### src/rtl/serial_subtractor.sv
// Bit-serial unsigned subtractor: one bit pair per cycle, LSB first, result after WIDTH cycles.
// Optional SERIAL_SUB_SAT_EN clamps diff to zero whenever the final borrow is set.
module serial_subtractor #(
  parameter int WIDTH = 8
) (
  input  logic             clk,
  input  logic             rst,
  input  logic             start,
  input  logic [WIDTH-1:0] a,
  input  logic [WIDTH-1:0] b,
  output logic             busy,
  output logic             done,
  output logic [WIDTH-1:0] diff,
  output logic             borrow
);

  localparam int CW = (WIDTH > 2) ? $clog2(WIDTH) : 1;

`ifdef SERIAL_SUB_SAT_EN
  localparam bit SAT_EN = 1'b1;
`else
  localparam bit SAT_EN = 1'b0;
`endif

  typedef enum logic [1:0] {IDLE, RUN, DONE} state_t;

  state_t           state, state_nxt;
  logic [WIDTH-1:0] sa, sb, res, res_nxt;
  logic [CW-1:0]    cnt;
  logic             bin, d, bout, last, accept;

  function automatic logic [WIDTH-1:0] sat_diff(input logic [WIDTH-1:0] r, input logic br);
    return (SAT_EN && br) ? '0 : r;
  endfunction

  always_comb begin
    d       = sa[0] ^ sb[0] ^ bin;
    bout    = (~sa[0] & sb[0]) | (~(sa[0] ^ sb[0]) & bin);
    res_nxt = {d, res[WIDTH-1:1]};
    last    = (cnt == CW'(WIDTH - 1));
    accept  = start && (state != RUN);
  end

  always_comb begin
    state_nxt = state;
    case (state)
      IDLE:    if (start) state_nxt = RUN;
      RUN:     if (last) state_nxt = DONE;
      DONE:    state_nxt = start ? RUN : IDLE;
      default: state_nxt = IDLE;
    endcase
  end

  assign busy = (state == RUN);
  assign done = (state == DONE);

  always_ff @(posedge clk) begin
    if (rst) begin
      state  <= IDLE;
      sa     <= '0;
      sb     <= '0;
      res    <= '0;
      bin    <= 1'b0;
      cnt    <= '0;
      diff   <= '0;
      borrow <= 1'b0;
    end else begin
      state <= state_nxt;
      if (accept) begin
        sa  <= a;
        sb  <= b;
        res <= '0;
        bin <= 1'b0;
        cnt <= '0;
      end else if (state == RUN) begin
        sa  <= {1'b0, sa[WIDTH-1:1]};
        sb  <= {1'b0, sb[WIDTH-1:1]};
        res <= res_nxt;
        bin <= bout;
        cnt <= cnt + CW'(1);
        // Outputs are published only when the last bit pair has been processed.
        if (last) begin
          diff   <= sat_diff(res_nxt, bout);
          borrow <= bout;
        end
      end
    end
  end

endmodule

### config.mk
export PLATFORM = ihp-sg13g2
export DESIGN_NAME = serial_subtractor
export DESIGN_NICKNAME = d
export VERILOG_FILES = /design/src/rtl/serial_subtractor.sv
export SDC_FILE = /design/constraint.sdc
export NUM_CORES = 1
export LEC_CHECK = 0
export BUFFER_PORTS_ARGS = -buffer_cell sg13g2_buf_1
export CELL_PAD_IN_SITES_DETAIL_PLACEMENT = 0
export CELL_PAD_IN_SITES_GLOBAL_PLACEMENT = 1
export CORE_UTILIZATION = 45
export CTS_CLUSTER_SIZE = 5
export DETAILED_ROUTE_END_ITERATION = 8
export PLACE_DENSITY_LB_ADDON = 0.1
export SKIP_CTS_REPAIR_TIMING = 1
export SYNTH_ARGS = -nofsm -noshare
export SYNTH_HDL_FRONTEND = slang
export SYNTH_SLANG_ARGS = --single-unit
export TNS_END_PERCENT = 10
### constraint.sdc
create_clock -name clk -period 1.5 [get_ports clk]
set_input_delay 0.15 -clock clk [delete_from_list [all_inputs] [get_ports clk]]
set_output_delay 0.15 -clock clk [all_outputs]
set_load 0.01 [all_outputs]
==> reports/summary.md <==
• outcome: finished clean
• count of antenna diodes in the layout: 0
• count of unresolved DRC violations after routing: 0
• Leak Pwr: 216.8 nW
• Post-Place Worst Slack: 0.4833 ns
• synthesized-area fraction occupied by xor and xnor cells: 2.093%
• Layout Cell Area excl Fill: 4024 sq um
• wire length of the first global-routing pass: 8.978 mm
• power per unit of standard cell area: 509.0 nW/um^2
• startpoint kind of the worst setup timing path: flop
• Critical Path, Cell by Cell: nand2b_2 -> buf_1 -> inv_4 -> buf_1 -> buf_1
• share of layout cells above drive strength 1: 11.07%
• number of buffers created by CTS: 9
• top-area cell type share of the netlist area: 53.69%
• overall die area: 15070 sq um
• number of max-fanout violations in the final report: 0
• worst reg2reg path depth: 6
• input/output buffers: 29
• combinational family with the most area after synthesis: simple AND/OR/NAND/NOR gates
• critical path class: reg -> out
• max-capacitance violation count: 0
• post-route core utilization: 55.39%
• FMAX: 845.5 MHz
• vias per std cell: 4.904
• filler cell count in the final layout: 404
• net count reported at finish: 290
• area added between synthesis and finish: 16.06%
• NetSw: 0.3350 mW
• switching fraction of total power: 16.35%
• path type of the worst min-delay path: in -> reg
• global router's overall resource usage: 5.292%
• WL final: 5.302 mm
• setup clock skew after layout: 0.002359 ns
• largest buffer count on any clock path: 2
• Total Power: 2.049 mW
• number of standard cells in the layout, taps in and fillers out: 271
• share of synthesized area occupied by flip-flops and latches: 53.69%
• final worst slack: 0.3173 ns
• leading register cell type out of synthesis: sg13g2_dfrbpq_1
• first-pass iteration count of the detailed router: 4
• post-CTS clock slew at the launch and capture registers of the worst setup and hold paths: 0.04 ns
• final routed wire length divided by cell count: 19.56 um
• final-report hold violation count: 0
• effective utilization at floorplan: 47.73%
• transition time of the tightest slew-check pin: 0.2401 ns
• count of pins over their slew limit: 0
• reg-to-reg endpoint: sa[1]
• top cell type by total area after synthesis: sg13g2_dfrbpq_1
• number of levels in the clock H-tree: 3
• worst relative slew slack: 90.42%
• remaining number of nets flagged by the antenna check after routing: 0
• cells taking the most area after synthesis: sg13g2_dfrbpq_1 (54%), sg13g2_nor2_1 (7.3%), sg13g2_mux2_1 (7.3%), sg13g2_nor3_2 (7.1%), sg13g2_nand2_1 (6.5%)
• crit share post-route: 78.85%
• die span in x: 122.8 um
• root buffer cell: sg13g2_buf_4
• power share of the clock group: 21.9%
• hold-critical path endpoint: sa[7]
• part of the power in registers: 70.2%
• setup repair after global routing missed its margin: false
• largest incremental delay on the critical path: 0.18 ns
• Critical Path Most Common Cell: sg13g2_buf_1
• area taken by flip-flops and latches: 1862 sq um
• Die H: 122.8 um
• number of global-route vias before repair: 1499
• sink count of the clock tree: 38
• Iter 0 DRT Violations: 70
• netlist area before placement: 3467 sq um
• global route overflow: 0
• area fraction in and, or, nand and nor cells after synthesis: 24.80%
• Worst Hold Margin: 0.1165 ns
• Multi-input gate area: 1393 sq um
• tap cells: 0
• synthesized-area fraction occupied by ao, oa, aoi and oai cells: 5.963%
• standard-cell rows: 22
• Hold Crit Start: a[7]
• multiplexer fraction of the synthesized cell area: 7.326%
• minimum clock period after layout: 1.183 ns
• most instantiated cells after synthesis: sg13g2_dfrbpq_1 (38), sg13g2_nor2_1 (35), sg13g2_nand2_1 (31), sg13g2_a21oi_1 (18), sg13g2_nor3_2 (15)
• number of antenna violations at the first check in global routing: 0
• routability cong.: 0.4852
• Top-Level Pins: 30
• most repeated cell in the gate-level netlist after synthesis: sg13g2_dfrbpq_1
• insertion delay of the later-clocked pin in the worst-skew pair: 0.22 ns
• depth of the worst hold-timing path: 3
• internal power component: 1.713 mW
• Max stage delay cell, worst path: sg13g2_dfrbpq_1
• number of flip-flops and latches in the synthesized netlist: 38
• Post-Synthesis Mean Instance Area: 18.15 sq um
• number of setup violations in the final report: 0
• maximum net fanout on the critical path: 8
• Max IR drop VDD: 4.026 mV
• TritonCTS clock tree: built
• distinct cell type count of the synthesized netlist: 27
• WP data arrival: 1.03 ns
• total cell area at the placement stage: 3883 sq um
• Post-Place Cells: 260
• worst path required time: 1.35 ns
• count of synthesis-stage warnings from yosys: 1
• post-detail-place hpwl: 4.065 mm
• synthesized netlist cell count: 191
• largest net degree at the start of global routing: 9
• combinational cell fraction of total power: 7.9%
• launch instance of the worst register-to-register path: state[1]
• type of element capturing the critical path: primary output
• minimum setup slack among reg-to-reg paths: 0.48 ns
• final total negative setup slack: 0 ns
• core area: 7265 sq um
• vias post-DR: 1329
==> worst max-delay path: cells and delay by family (launching register included) <==
family / cells / cell delay, ns
flops: 1 / 0.18
buf+inv: 4 / 0.49
simple gates: 1 / 0.15
==> cell usage in the layout, fill, tap and decap left out, drive strengths merged, types with 2 or more instances in the layout <==
cell,netlist,layout
buf,13,54
nor2,36,36
a22oi,2,2
mux2,14,14
nor2b,4,4
nand2,32,32
xor2,2,2
nor3,17,17
dfrbpq,38,38
inv,3,5
a21oi,18,18
nand3,2,2
nand2b,2,2
xnor2,3,3
tiehi,1,38
==> cell families (layout without fill, tap and decap cells) <==
family	Yosys count	count (layout)
AO/OA/AOI/OAI	22	22
XOR/XNOR	5	5
flip-flops	38	38
AND/OR/NAND/NOR	95	95
other	1	38
multiplexers	14	14
buffers and inverters	16	59
==> power groups by stage <==
| stage | Clock [mW] | Combinational (mW) | Sequential [mW] |
|---|---|---|---|
| 2_1_floorplan | 0 | 0.142 | 1.45 |
| 3_3_place_gp | 0 | 0.161 | 1.46 |
| 3_5_place_dp | 0 | 0.162 | 1.46 |
| 4_1_cts | 0.467 | 0.163 | 1.44 |
| 5_1_grt | 0.510 | 0.184 | 1.44 |
| 6_report | 0.448 | 0.162 | 1.44 |
==> layer usage <==
layer	vias to the layer above	track usage [%]	routed length, um
Metal5	-	0	0
Metal4	0	0	57
Metal3	6	8.061	2288
Metal2	543	13.85	2956
Metal1	780	-	-
==> registers in the layout (all words and copies together) (netlist names) <==
register / flops
sa: 8
cnt: 3
sb: 8
borrow: 1
res: 7
state: 2
diff: 8
bin: 1
==> worst max path at each step <==
stage | endpoint | startpoint | cells after the start
global placement | diff[6] | cnt[0] | 5
floorplan | borrow | cnt[0] | 4
global route | busy | state[1] | 5
CTS | busy | state[1] | 5
detailed placement | sa[1] | state[1] | 6
finish | busy | state[1] | 5
==> cell type report <==
class	count	area share (%)
inverters	3	0.5410
tie cells	38	6.853
repair buffers	45	8.206
flip-flops and latches	38	46.26
multi-input cells	136	34.63
clock inverters	2	0.2705
clock buffers	9	3.246
(Power assumes the default switching activity.)
